[src/rtl/pipe_pkg.sv]
`default_nettype none
// ============================================================================
//  Module   : pipe_pkg
//  Purpose  : Shared constants and types for the fetch/decode hold logic:
//             NOP encoding, pipeline state encoding, default control width.
//  Revision : 1.0  initial release
// ============================================================================
package pipe_pkg;

  localparam logic [31:0] NOP_INSTR  = 32'h0000_0000;
  localparam int          CTRL_W_DEF = 10;

  typedef enum logic [1:0] {
    ST_RUN   = 2'd0,
    ST_STALL = 2'd1,
    ST_FLUSH = 2'd2
  } state_t;

endpackage
`default_nettype wire

[src/rtl/fetch_hold_ctrl_if.sv]
`default_nettype none
// ============================================================================
//  Module   : fetch_hold_ctrl_if
//  Purpose  : Hazard/branch controls, fetch word and decode bundle going into
//             the fetch hold controller, plus its PC, IF/ID, ID/EX and status
//             outputs. Optional macro PERF_CNT_EN adds the perf counters.
//  Revision : 1.0  initial release
// ============================================================================
interface fetch_hold_ctrl_if #(
  parameter int CTRL_W = pipe_pkg::CTRL_W_DEF
);
  logic              hold_pc;
  logic              hold_if_id;
  logic              bubble_sel;
  logic              branch_taken;
  logic [31:0]       branch_target;
  logic [31:0]       imem_instr;
  logic [CTRL_W-1:0] id_ctrl_in;
  logic [31:0]       pc;
  logic [31:0]       if_id_pc4;
  logic [31:0]       if_id_instr;
  logic              if_id_valid;
  logic [CTRL_W-1:0] id_ex_ctrl;
  logic [1:0]        state;
  logic              stall_err;
`ifdef PERF_CNT_EN
  logic [31:0]       perf_stalls;
  logic [31:0]       perf_flushes;
`endif

  // Driver side: hazard detector, decode stage and instruction memory
  modport master (
    output hold_pc, hold_if_id, bubble_sel, branch_taken, branch_target,
    output imem_instr, id_ctrl_in,
`ifdef PERF_CNT_EN
    input  perf_stalls, perf_flushes,
`endif
    input  pc, if_id_pc4, if_id_instr, if_id_valid, id_ex_ctrl, state, stall_err
  );

  // Controller side
  modport slave (
    input  hold_pc, hold_if_id, bubble_sel, branch_taken, branch_target,
    input  imem_instr, id_ctrl_in,
`ifdef PERF_CNT_EN
    output perf_stalls, perf_flushes,
`endif
    output pc, if_id_pc4, if_id_instr, if_id_valid, id_ex_ctrl, state, stall_err
  );
endinterface
`default_nettype wire

[src/rtl/pipe_reg.sv]
`default_nettype none
// ============================================================================
//  Module   : pipe_reg
//  Purpose  : Pipeline register with load enable, synchronous clear (only
//             when enabled) and asynchronous reset to RESET_VAL.
//  Revision : 1.0  initial release
// ============================================================================
module pipe_reg #(
  parameter int               WIDTH     = 32,
  parameter logic [WIDTH-1:0] RESET_VAL = '0
) (
  input  wire logic             clk,
  input  wire logic             rst_n,
  input  wire logic             en,
  input  wire logic             clr,
  input  wire logic [WIDTH-1:0] d,
  output logic      [WIDTH-1:0] q
);

  // Hold when disabled; clear wins over load when enabled
  always_ff @(posedge clk or negedge rst_n) begin
    if (!rst_n)   q <= RESET_VAL;
    else if (en)  q <= clr ? RESET_VAL : d;
  end

endmodule
`default_nettype wire

[src/rtl/fetch_hold_ctrl.sv]
`default_nettype none
// ============================================================================
//  Module   : fetch_hold_ctrl
//  Purpose  : Owns PC, IF/ID and ID/EX control registers; applies load-use
//             holds/bubbles and branch redirect/flush. Tracks RUN/STALL/FLUSH
//             and flags over-long stall runs. Optional macro PERF_CNT_EN
//             adds saturating stall-cycle and redirect counters.
//  Revision : 1.0  initial release
// ============================================================================
module fetch_hold_ctrl
  import pipe_pkg::*;
#(
  parameter logic [31:0] RESET_PC  = 32'h0000_0000,
  parameter int          CTRL_W    = CTRL_W_DEF,
  parameter int          MAX_STALL = 4
) (
  input wire logic         clk,
  input wire logic         rst_n,
  fetch_hold_ctrl_if.slave bus
);

  localparam int CNT_W = $clog2(MAX_STALL + 2);
  localparam logic [CNT_W-1:0] CNT_SAT = CNT_W'(MAX_STALL + 1);

  logic [31:0]      pc_q;
  logic [31:0]      pc_plus4;
  logic             redirect;
  state_t           state_q;
  logic [CNT_W-1:0] stall_cnt;
  logic             stall_err_q;
  logic [64:0]      if_id_q;

  assign pc_plus4 = pc_q + 32'd4;                  // wraps modulo 2^32
  assign redirect = bus.branch_taken & ~bus.hold_pc; // a held PC ignores branches

  // PC: hold > branch redirect > sequential
  always_ff @(posedge clk or negedge rst_n) begin
    if (!rst_n)             pc_q <= RESET_PC;
    else if (bus.hold_pc)   pc_q <= pc_q;
    else if (redirect)      pc_q <= bus.branch_target;
    else                    pc_q <= pc_plus4;
  end

  // IF/ID: {valid, pc4, instr}; a redirect squashes the wrong-path fetch
  pipe_reg #(
    .WIDTH     (65),
    .RESET_VAL ({1'b0, 32'h0, NOP_INSTR})
  ) u_if_id (
    .clk   (clk),
    .rst_n (rst_n),
    .en    (~bus.hold_if_id),
    .clr   (redirect),
    .d     ({1'b1, pc_plus4, bus.imem_instr}),
    .q     (if_id_q)
  );

  // ID/EX control: bubble inserts all-zero control, unrelated to branches
  pipe_reg #(
    .WIDTH     (CTRL_W),
    .RESET_VAL ('0)
  ) u_id_ex (
    .clk   (clk),
    .rst_n (rst_n),
    .en    (1'b1),
    .clr   (bus.bubble_sel),
    .d     (bus.id_ctrl_in),
    .q     (bus.id_ex_ctrl)
  );

  // Pipeline state, stall-run counter and sticky stall error
  always_ff @(posedge clk or negedge rst_n) begin
    if (!rst_n) begin
      state_q     <= ST_RUN;
      stall_cnt   <= '0;
      stall_err_q <= 1'b0;
    end else begin
      case (state_q)
        ST_RUN, ST_STALL, ST_FLUSH: begin
          if (bus.hold_pc)           state_q <= ST_STALL;
          else if (bus.branch_taken) state_q <= ST_FLUSH;
          else                       state_q <= ST_RUN;
        end
        default:                     state_q <= ST_RUN;
      endcase
      if (bus.hold_pc) begin
        if (stall_cnt != CNT_SAT) stall_cnt <= stall_cnt + CNT_W'(1);
        if (stall_cnt >= CNT_W'(MAX_STALL)) stall_err_q <= 1'b1;
      end else begin
        stall_cnt <= '0;
      end
    end
  end

`ifdef PERF_CNT_EN
  logic [31:0] perf_stalls_q;
  logic [31:0] perf_flushes_q;

  // Saturating counts of held-PC cycles and accepted redirects
  always_ff @(posedge clk or negedge rst_n) begin
    if (!rst_n) begin
      perf_stalls_q  <= 32'h0;
      perf_flushes_q <= 32'h0;
    end else begin
      if (bus.hold_pc && perf_stalls_q != 32'hFFFF_FFFF)
        perf_stalls_q <= perf_stalls_q + 32'd1;
      if (redirect && perf_flushes_q != 32'hFFFF_FFFF)
        perf_flushes_q <= perf_flushes_q + 32'd1;
    end
  end

  assign bus.perf_stalls  = perf_stalls_q;
  assign bus.perf_flushes = perf_flushes_q;
`endif

  assign bus.pc          = pc_q;
  assign bus.if_id_valid = if_id_q[64];
  assign bus.if_id_pc4   = if_id_q[63:32];
  assign bus.if_id_instr = if_id_q[31:0];
  assign bus.state       = state_q;
  assign bus.stall_err   = stall_err_q;

endmodule
`default_nettype wire

[src/flat_wrapper.sv]
// flat-port wrapper written by rule: the top's interface ports become plain ports
module fetch_hold_ctrl_flat import pipe_pkg::*;
#(
  parameter logic [31:0] RESET_PC  = 32'h0000_0000,
  parameter int          CTRL_W    = CTRL_W_DEF,
  parameter int          MAX_STALL = 4
)
  (clk, rst_n, bus_hold_pc, bus_hold_if_id, bus_bubble_sel, bus_branch_taken, bus_branch_target, bus_imem_instr, bus_id_ctrl_in, bus_pc, bus_if_id_pc4, bus_if_id_instr, bus_if_id_valid, bus_id_ex_ctrl, bus_state, bus_stall_err);
  fetch_hold_ctrl_if #(.CTRL_W(CTRL_W)) bus_i ();
  input wire logic clk;
  input wire logic rst_n;
  input wire logic [$bits(bus_i.hold_pc)-1:0] bus_hold_pc;
  input wire logic [$bits(bus_i.hold_if_id)-1:0] bus_hold_if_id;
  input wire logic [$bits(bus_i.bubble_sel)-1:0] bus_bubble_sel;
  input wire logic [$bits(bus_i.branch_taken)-1:0] bus_branch_taken;
  input wire logic [$bits(bus_i.branch_target)-1:0] bus_branch_target;
  input wire logic [$bits(bus_i.imem_instr)-1:0] bus_imem_instr;
  input wire logic [$bits(bus_i.id_ctrl_in)-1:0] bus_id_ctrl_in;
  output wire logic [$bits(bus_i.pc)-1:0] bus_pc;
  output wire logic [$bits(bus_i.if_id_pc4)-1:0] bus_if_id_pc4;
  output wire logic [$bits(bus_i.if_id_instr)-1:0] bus_if_id_instr;
  output wire logic [$bits(bus_i.if_id_valid)-1:0] bus_if_id_valid;
  output wire logic [$bits(bus_i.id_ex_ctrl)-1:0] bus_id_ex_ctrl;
  output wire logic [$bits(bus_i.state)-1:0] bus_state;
  output wire logic [$bits(bus_i.stall_err)-1:0] bus_stall_err;
  assign bus_i.hold_pc = bus_hold_pc;
  assign bus_i.hold_if_id = bus_hold_if_id;
  assign bus_i.bubble_sel = bus_bubble_sel;
  assign bus_i.branch_taken = bus_branch_taken;
  assign bus_i.branch_target = bus_branch_target;
  assign bus_i.imem_instr = bus_imem_instr;
  assign bus_i.id_ctrl_in = bus_id_ctrl_in;
  assign bus_pc = bus_i.pc;
  assign bus_if_id_pc4 = bus_i.if_id_pc4;
  assign bus_if_id_instr = bus_i.if_id_instr;
  assign bus_if_id_valid = bus_i.if_id_valid;
  assign bus_id_ex_ctrl = bus_i.id_ex_ctrl;
  assign bus_state = bus_i.state;
  assign bus_stall_err = bus_i.stall_err;
  fetch_hold_ctrl #(.RESET_PC(RESET_PC), .CTRL_W(CTRL_W), .MAX_STALL(MAX_STALL)) u_core (.clk(clk), .rst_n(rst_n), .bus(bus_i));
endmodule
[config.mk]
export PLATFORM = asap7
export DESIGN_NAME = fetch_hold_ctrl_flat
export DESIGN_NICKNAME = d
export VERILOG_FILES = /design/src/rtl/pipe_pkg.sv /design/src/rtl/fetch_hold_ctrl_if.sv /design/src/rtl/pipe_reg.sv /design/src/rtl/fetch_hold_ctrl.sv /design/src/flat_wrapper.sv
export SDC_FILE = /design/constraint.sdc
export NUM_CORES = 1
export LEC_CHECK = 0
export BUFFER_PORTS_ARGS = -buffer_cell BUFx2_ASAP7_75t_R
export CAP_MARGIN = 20
export CORE_ASPECT_RATIO = 1.5
export CORE_MARGIN = 2.5
export CORE_UTILIZATION = 45
export CORNER = BC
export DETAILED_ROUTE_END_ITERATION = 6
export GPL_TIMING_DRIVEN = 0
export HOLD_SLACK_MARGIN = 3.0
export PLACE_DENSITY = 0.73
export SLEW_MARGIN = 15
export SYNTH_ARGS = -nofsm -noshare
export SYNTH_HDL_FRONTEND = slang
export SYNTH_SLANG_ARGS = --single-unit
[constraint.sdc]
# times in ps, capacitances in fF
create_clock -name clk -period 390 [get_ports clk]
set_input_delay 39 -clock clk [delete_from_list [all_inputs] [get_ports clk]]
set_output_delay 39 -clock clk [all_outputs]
set_load 10 [all_outputs]
==> results of run 1 <==
## worst paths after layout
path                       slack (ps)                   end  cells past startpoint
max                               131     u_core.bus.pc[25]                      8
min                                 5      u_core.bus.pc[4]                      3
max reg2reg                       131     u_core.bus.pc[25]                      8
min reg2reg                        47  u_core.u_if_id.q[30]                      2
max in group asynchronous         314   u_core.u_if_id.q[5]                      5
min in group asynchronous          13  u_core.u_if_id.q[51]                      4
## where the power goes
| part | internal (uW) | switching, uW | total, uW |
|---|---|---|---|
| clock network | 325 | 192 | 516 |
| registers | 408 | 36.0 | 444 |
| logic | 169 | 342 | 511 |
| total | 902 | 570 | 1470 |
## cells by family (layout without fill, tap and decap cells)
kind of cell           after synthesis  count (layout)  share of synthesized area
AO/OA/AOI/OAI                      161             161                      0.207
buffers and inverters              160             469                      0.102
AND/OR/NAND/NOR                    153             153                      0.169
flip-flops                         113             113                      0.516
XOR/XNOR                             3               3                    0.00580
other                                1             113                   0.000527
## worst max-delay path, stage by stage (launching register included)
cell	delay [ps]
DFFASRHQNx1	57
OR5x1	40
BUFx6f	18
OR3x1	23
BUFx6f	16
BUFx6f	18
OR4x1	33
NAND2x1	12
AO221x1	21
## flip-flops by register name, indices dropped and copies added, names as in the netlist
register,cells
u_core.bus.pc,32
u_core.stall_cnt,3
u_core.bus.stall_err,1
u_core.u_if_id.q,65
u_core.bus.state,2
u_core.u_id_ex.q,10
## layer usage
metal | global-route usage | vias to the layer above | part of all wire
M5 | 0.0285 | 0 | 0.050
M7 | 0 | - | 0
M3 | 0.181 | 590 | 0.48
M1 | - | 2684 | -
M4 | 0.0525 | 100 | 0.15
M2 | 0.166 | 3944 | 0.32
M6 | 0 | 0 | 0
## cell type report
class / count / area share
buffer: 40 / 0.0274
clock buffer: 24 / 0.0381
clock inverter: 7 / 0.00498
inverter: 120 / 0.0448
multi-input combinational: 317 / 0.270
sequential: 113 / 0.365
tap: 120 / 0.0299
tie: 113 / 0.0422
timing repair buffer: 278 / 0.177
## layout by cell type (no fill, tap or decap), drive strengths merged, types with 4 or more instances in the layout
cell type / synthesis / routed
BUF: 40 / 342
INV: 120 / 127
DFFASRHQN: 113 / 113
TIEHI: 1 / 113
AO21: 75 / 75
AND3: 41 / 41
AND2: 27 / 27
NAND2: 21 / 21
OR3: 21 / 21
OR4: 18 / 18
AO32: 17 / 17
AO22: 14 / 14
OR2: 13 / 13
OA21: 12 / 12
OAI21: 12 / 12
AOI21: 9 / 9
AOI22: 8 / 8
OR5: 5 / 5
OA211: 4 / 4
OA22: 4 / 4
AND4: 4 / 4
## cells in the mapped netlist (all sizes together)
| master | count |
|---|---|
| OA211 | 4 |
| BUF | 40 |
| AO32 | 17 |
| OR5 | 5 |
| AOI22 | 8 |
| AO22 | 14 |
| OAI21 | 12 |
| AND4 | 4 |
| OR3 | 21 |
| INV | 120 |
| AND2 | 27 |
| OAI22 | 2 |
| NOR3 | 2 |
| AND3 | 41 |
| OR4 | 18 |
| XNOR2 | 2 |
| AO221 | 3 |
| XOR2 | 1 |
| NAND2 | 21 |
| AOI21 | 9 |
| OA21 | 12 |
| OA22 | 4 |
| OR2 | 13 |
| AO21 | 75 |
| NOR2 | 1 |
| DFFASRHQN | 113 |
| AOI211 | 1 |
| TIEHI | 1 |
## stage by stage
stage,total power (uW),worst slack [ps]
2_1_floorplan,817,153
3_3_place_gp,940,141
3_5_place_dp,944,140
4_1_cts,1480,134
5_1_grt,1510,127
6_report,1470,131
## what timing repair did
action                                  in CTS  in global routing
endpoints found under the setup margin       0                  0
hold endpoints to repair                    93                  6
hold buffers                                81                  6
setup buffers                                0                  0
==> impl_results.md, run 1 <==
- Synth area leader: DFFASRHQNx1
- Lkg Pwr: 0.0554 uW
- Worst hold slack: 5.15 ps
- Register area: 42.8 um^2
- Drt initial violations: 205
- Fill cell count: 956
- M4 WL: 382 um
- Design area: 117 um^2
- Clock Latency Late Sink: 63 ps
- Hold Crit Class: primary input to flop
- Top Ports: 190
- Crit path capture type: flop
- Initial core utilization: 0.465
- Detail Route M3 WL: 1250 um
- RSZ-0062 raised after global routing: no
- Multi-input logic area: 31.7 um^2
- Num CTS Buffers: 17
- Area delta synth->final: 41.2%
- Max-slew violation count: 0
- Antenna viol nets, final: 0
- Cell Area, Placed: 106 um^2
- MaxCap Viol Count: 0
- Die H: 21.6 um
- Max-slew headroom: 0.722
- CP startpoint: u_core.bus.pc[5]
- Final TNS setup: 0 ps
- Non-Filler Instances: 1,132
- CP startpoint kind: flop
- Tmin final: 259 ps
- Critical Path AT: 304 ps
- #FFs+latches synth: 113
- Grt total ovfl: 0
- Cell Rows: 60
- H-tree depth: 4
- Final design utilization: 0.657
- Worst vdd ir: 5.28 mV
- Fin. Hold Viols: 0
- Inst Count DP: 1,014
- Syn_area_per_cell: 0.140 um^2
- CP Class: flop to flop
- Post-detailed-route wirelength per cell: 2.28 um
- Slew of the pin with the lowest slew margin: 88.9 ps
- CORE AREA: 178 um^2
- Antenna Cells: 0
- Nets: 1,080
- Final period util: 0.665
- Worst-path clk slew: 11 ps
- # DRC: 0
- Post-synthesis cell type count: 29
- CTS Sinks: 113
- Post-CTS sizing: 0
- I/O Buffers: 189
- Cell Pwr Density: 12,600 nW/um^2
- Synth Instances: 591
- Top cell type's share of synthesized area: 0.516
- Crit path max fanout: 10
- Largest net degree at the start of global routing: 46
- Clk root buf: BUFx4
- Vias: 7,318
- Fmax: 3.86 GHz
- Reg2reg start: u_core.bus.pc[5]
- Vias/cell: 6.46
- CTS max path bufs: 2
- Final GP Congestion: 0.579
- Die width: 16.1 um
- Hold wc startpoint: bus_branch_target[4]
- Clock Skew: 6.99 ps
- Status: finished, final reports clean
- Mapped Area: 83.0 um^2
- CTS tree: done
- Final setup viols: 0
- Post-synthesis sequential area ratio: 0.516
- Drt pass-1 iters: 4
- Synth top area cells: DFFASRHQNx1, AO21x1, INVx1
- Number of global-route vias before repair: 6,542
- First-pass GRT wire length: 3810 um
- WL M2: 822 um
- Hpwl dp: 1980 um
- Critical Path RT: 435 ps
- Share of post-route cells with drive strength above 1: 0.407
- Die ar.: 348 um^2
- Synth warnings: 1
- Tot GR Track Use: 0.0875
- Routed WL: 2590 um
No activity file was read; power rests on OpenSTA's default activity.
==> run 2: changes to the inputs <==
Clock period 390 ps to 270 ps, I/O delays scaled along.
==> impl_results.md, run 2 (same netlist as run 1, synthesis figures left out) <==
- CP max stage cell: DFFASRHQNx1
- Area delta synth->final: 47.2%
- Vias: 7,720 (+5.5%)
- # hold bufs at CTS: 151 (+86%)
- Drt initial violations: 201 (-2.0%)
- RSZ-0062 raised after global routing: no
- Final GP Congestion: 0.579 (unchanged)
- Drt pass-1 iters: 4 (unchanged)
- Status: finished, final reports clean
- Final period util: 0.955 (+0.290)
- H-tree depth: 4 (unchanged)
- Tot GR Track Use: 0.0904 (+0.00298)
- Antenna Cells: 0 (unchanged)
- Final TNS setup: 0 ps (unchanged)
- Lkg Pwr: 0.0583 uW (+5.4%)
- Die width: 16.1 um (unchanged)
- Clock Skew: 6.41 ps (-0.580 ps)
- Inst Count DP: 1,014 (unchanged)
- Post-CTS sizing: 0 (unchanged)
- Nets: 1,148 (+6.3%)
- Share of post-route cells with drive strength above 1: 0.444 (+0.0373)
- Fmax: 3.88 GHz (+0.53%)
- Tmin final: 258 ps (-1.36 ps)
- Slew of the pin with the lowest slew margin: 109 ps (+20.1 ps)
- Worst hold slack: 5.36 ps (+0.210 ps)
- Cell Rows: 60 (unchanged)
- Cell Pwr Density: 17,600 nW/um^2 (+40%)
- Fill cell count: 935 (-2.2%)
- Hold Crit Class: primary input to flop
- Fin. Hold Viols: 0 (unchanged)
- WL M2: 853 um (+3.8%)
- Critical Path AT: 303 ps (-2 ps)
- Worst vdd ir: 7.69 mV (+46%)
- Worst stage delay on the critical path: 57 ps (about the same)
- Top Layer Used: M5
- CP Buf/Inv Count: 3 (unchanged)
- Die ar.: 348 um^2 (unchanged)
- Num CTS Buffers: 17 (unchanged)
- Grt total ovfl: 0 (unchanged)
- CTS Sinks: 113 (unchanged)
- Worst hold path depth: 3 (unchanged)
- Most common cell after layout, fill and taps aside: BUFx2
- Largest Register: u_core.u_if_id.q
- Cells along the critical path: OR5x1 > BUFx6f > OR3x1 > BUFx6f > BUFx6f > OR4x1 > NAND2x1 > AO221x1
- CTS max path bufs: 2 (unchanged)
- Top Ports: 190 (unchanged)
- Post-detailed-route wirelength per cell: 2.24 um (-1.8%)
- M4 WL: 383 um (+0.26%)
- Clock Latency Late Sink: 63 ps (about the same)
- Worst-path clk slew: 11 ps (about the same)
- Max reg flops: 65 (unchanged)
- Post-CTS setup buffer count: 0 (unchanged)
- Design area: 122 um^2 (+4.2%)
- CP Class: flop to flop
- Crit-path most repeated cell: BUFx6f
- CP top delay family: simple AND/OR/NAND/NOR gates
- CP startpoint kind: flop
- Largest net degree at the start of global routing: 46 (unchanged)
- MaxCap Viol Count: 0 (unchanged)
- Crit path max fanout: 10 (unchanged)
- R2R depth: 8 (unchanged)
- Initial core utilization: 0.465 (unchanged)
- Hpwl dp: 1980 um (unchanged)
- Max-slew headroom: 0.659 (-0.0628)
- # DRC: 0 (unchanged)
- Non-Filler Instances: 1,200 (+6.0%)
- Critical Path RT: 315 ps (-120 ps)
- First-pass GRT wire length: 3960 um (+4.2%)
- CTS tree: done
- I/O Buffers: 189 (unchanged)
- Total power draw: 2150 uW (+46%)
- Crit path capture type: flop
- Routed WL: 2690 um (+4.1%)
- Clk root buf: BUFx4
- CORE AREA: 178 um^2 (unchanged)
- Number of global-route vias before repair: 6,963 (+6.4%)
- Commonest non-fill, non-tap cells in the layout: BUFx2, INVx1, DFFASRHQNx1, TIEHIx1, AO21x1
- Vias/cell: 6.43 (-0.48%)
- Max-slew violation count: 0 (unchanged)
- Final setup viols: 0 (unchanged)
- Cell Area, Placed: 106 um^2 (unchanged)
- Die H: 21.6 um (unchanged)
- Worst path depth: 8 (unchanged)
- Antenna viol nets, final: 0 (unchanged)
- Detail Route M3 WL: 1340 um (+6.9%)
[run 2: cell types whose count changed in the layout (fill, tap and decap cells not counted)]
cell   previous run  this run
BUFx2           314       382
[run 2: report_power, final]
group          internal, uW  total [uW]  switching, uW
sequential              589         641           52.1
combinational           261         763            501
clock                   469         746            277
total                  1320        2150            831
[run 2: final cells by class]
type / instances / area, um^2 / share of cell area
Multi-Input combinational cell: 317 / 31.7 / 0.259
Timing Repair Buffer: 346 / 25.7 / 0.211
Clock buffer: 24 / 4.46 / 0.0365
Inverter: 120 / 5.25 / 0.0430
Sequential cell: 113 / 42.8 / 0.351
Tap cell: 120 / 3.50 / 0.0286
Tie cell: 113 / 4.94 / 0.0405
Clock inverter: 7 / 0.583 / 0.00477
Buffer: 40 / 3.21 / 0.0263
[run 2: final timing paths]
| kind | start | endpoint | slack, ps |
|---|---|---|---|
| max in group asynchronous | rst_n | u_core.bus.pc[20] | 204 |
| hold / removal | bus_hold_if_id | u_core.u_if_id.q[2] | 5 |
| setup / recovery | u_core.bus.pc[5] | u_core.bus.pc[25] | 12 |
| hold reg to reg | u_core.u_if_id.q[60] | u_core.u_if_id.q[60] | 47 |
| min in group asynchronous | rst_n | u_core.u_id_ex.q[1] | 11 |
| setup reg to reg | u_core.bus.pc[5] | u_core.bus.pc[25] | 12 |
[run 2: tightest hold or removal path: stages]
cell and delay [ps]:
BUFx2 13, BUFx2 21, AO21x1 17
[run 2: per-layer routing]
| layer | global-route usage | vias up |
|---|---|---|
| M4 | 0.0512 | 106 |
| M7 | 0 | - |
| M2 | 0.172 | 4171 |
| M3 | 0.191 | 623 |
| M6 | 0 | 0 |
| M1 | - | 2820 |
| M5 | 0.0252 | 0 |
[run 2: through the flow]
step / worst slack, ps / util
after floorplan: 32.7 / -
after global placement: 21.2 / 0.589
after detailed placement: 19.8 / 0.593
after CTS: 14.0 / 0.683
after global routing: 7.41 / 0.685
final: 12.1 / 0.685
==> run 3: changes to the inputs <==
Settings changed: CORE_MARGIN 2.5 to 0.75.
==> impl_results.md, run 3 (same netlist as run 1, synthesis figures left out) <==
- Post-detailed-route wirelength per cell: 1.96 um (-13%)
- MaxCap Viol Count: 0 (unchanged)
- Die ar.: 228 um^2 (-34%)
- CP max stage cell: DFFASRHQNx1
- CTS max path bufs: 2 (unchanged)
- Cells along the critical path: OR5x1 > BUFx6f > OR3x1 > BUFx6f > BUFx6f > OR4x1 > NAND2x1 > AO221x1
- Number of global-route vias before repair: 7,277 (+4.5%)
- Worst stage delay on the critical path: 57 ps (about the same)
- H-tree depth: 4 (unchanged)
- Pre-CTS WS: 20.4 ps (+0.551 ps)
- Worst Slack Setup Final: 14.6 ps (+2.52 ps)
- Largest Register: u_core.u_if_id.q
- Status: finished, final reports clean
- CP top delay family: simple AND/OR/NAND/NOR gates
- Total power draw: 2190 uW (+1.9%)
- Hpwl dp: 1630 um (-18%)
- Cell Pwr Density: 17,900 nW/um^2 (+1.9%)
- R2R depth: 8 (unchanged)
- Slew of the pin with the lowest slew margin: 88.9 ps (-20.1 ps)
- Drt pass-1 iters: 3 (-1)
- Num CTS Buffers: 17 (unchanged)
- Tmin final: 255 ps (-2.52 ps)
- Antenna viol nets, final: 0 (unchanged)
- I/O Buffers: 189 (unchanged)
- Critical Path AT: 301 ps (-2 ps)
- Fin. Hold Viols: 0 (unchanged)
- Reg2Reg Capture Point: u_core.bus.pc[25]
- Share of post-route cells with drive strength above 1: 0.441 (-0.00362)
- Crit path capture type: flop
- Lkg Pwr: 0.0585 uW (+0.31%)
- Final TNS setup: 0 ps (unchanged)
- Crit-path most repeated cell: BUFx6f
- Final design utilization: 0.670 (-0.0144)
- Max-slew violation count: 0 (unchanged)
- First-pass GRT wire length: 3630 um (-8.4%)
- Fmax: 3.92 GHz (+0.99%)
- CP Class: flop to flop
- Top Ports: 190 (unchanged)
- Die width: 12.6 um (-22%)
- Post-CTS sizing: 0 (unchanged)
- Vias: 7,582 (-1.8%)
- Die H: 18.1 um (-16%)
- Clock Skew: 6.97 ps (+0.563 ps)
- Final GP Congestion: 0.568 (-1.9%)
- CP startpoint kind: flop
- Final setup viols: 0 (unchanged)
- Critical Path RT: 316 ps (about the same)
- Routed WL: 2340 um (-13%)
- Crit path max fanout: 10 (unchanged)
- # DRC: 0 (unchanged)
- CP Buf/Inv Count: 3 (unchanged)
- Vias/cell: 6.34 (-1.4%)
- Worst hold path depth: 5 (+2)
- Cell Rows: 61 (+1.7%)
- Initial core utilization: 0.455 (-0.00986)
- Commonest non-fill, non-tap cells in the layout: BUFx2, INVx1, DFFASRHQNx1, TIEHIx1, AO21x1
- CTS Sinks: 113 (unchanged)
- Hold EP: u_core.bus.pc[6]
- Hold wc startpoint: bus_branch_target[6]
- Grt total ovfl: 0 (unchanged)
- CORE AREA: 182 um^2 (+2.2%)
- Worst-path clk slew: 11 ps (about the same)
- Max-slew headroom: 0.722 (+0.0628)
- CTS tree: done
- Hold Crit Class: primary input to flop
- Largest net degree at the start of global routing: 49 (+6.5%)
- Worst vdd ir: 7.87 mV (+2.3%)
- Clock Latency Late Sink: 63 ps (about the same)
- Most common cell after layout, fill and taps aside: BUFx2
- Area delta synth->final: 47.2% (about the same)
- Max reg flops: 65 (unchanged)
- RSZ-0062 raised after global routing: no
- Final period util: 0.946 (-0.00932)
- Clk root buf: BUFx4
- Slack of the worst reg-to-reg path: 15 ps (+3 ps)
- Nets: 1,144 (-0.35%)
- Drt initial violations: 139 (-31%)
- Tot GR Track Use: 0.124 (+0.0338)
- Worst hold slack: 2.99 ps (-2.37 ps)
- Antenna Cells: 0 (unchanged)
- Reg2reg start: u_core.bus.pc[5]
## run 3: area by class of cell
cell class                 count  area [um^2]
multi-input combinational    317         31.7
buffer                        40         3.21
timing repair buffer         342         25.4
tie                          113         4.94
sequential                   113         42.8
inverter                     120         5.25
tap                          122         3.56
clock buffer                  26         5.13
fill                         998         60.1
clock inverter                 2        0.160
## run 3: repair_timing
| item | 4_1_cts | 5_1_grt |
|---|---|---|
| hold buffers | 143 | 8 |
| hold endpoints to repair | 96 | 8 |
| setup buffers | 0 | 0 |
## run 3: per-stage QoR
step	cells	area [um^2]
floorplan	703	87.9
global placement	1014	105
detailed placement	1016	106
CTS	1187	122
global route	1195	122
finish	1195	122
## run 3: layer usage
metal / routed length (um) / vias up / global-route usage
M4: 252 / 101 / 0.0342
M2: 787 / 4089 / 0.261
M6: 0 / 0 / 0
M7: 0 / - / 0
M1: - / 2809 / -
M3: 1240 / 583 / 0.280
M5: 61 / 0 / 0.0284
## run 3: how the worst max path moves through the flow
| stage | startpoint | to | slack, ps | cells past startpoint |
|---|---|---|---|---|
| 2_1_floorplan | u_core.bus.pc[5] | u_core.bus.pc[25] | 33 | 8 |
| 3_3_place_gp | u_core.bus.pc[5] | u_core.bus.pc[25] | 21 | 8 |
| 3_5_place_dp | u_core.bus.pc[5] | u_core.bus.pc[25] | 20 | 8 |
| 4_1_cts | u_core.bus.pc[5] | u_core.bus.pc[25] | 17 | 8 |
| 5_1_grt | u_core.bus.pc[5] | u_core.bus.pc[25] | 11 | 8 |
| 6_report | u_core.bus.pc[5] | u_core.bus.pc[25] | 15 | 8 |
## run 3: power by group
group / internal [uW] / total [uW] / leakage (uW) / switching [uW]
clock network: 532 / 795 / 0.00496 / 263
registers: 589 / 642 / 0.0129 / 52.2
logic: 260 / 755 / 0.0407 / 495
## run 3: worst reg2reg max path, stage by stage (launching register included)
cell         delay (ps)
DFFASRHQNx1          57
OR5x1                40
BUFx6f               17
OR3x1                24
BUFx6f               16
BUFx6f               19
OR4x1                34
NAND2x1              12
AO221x1              21
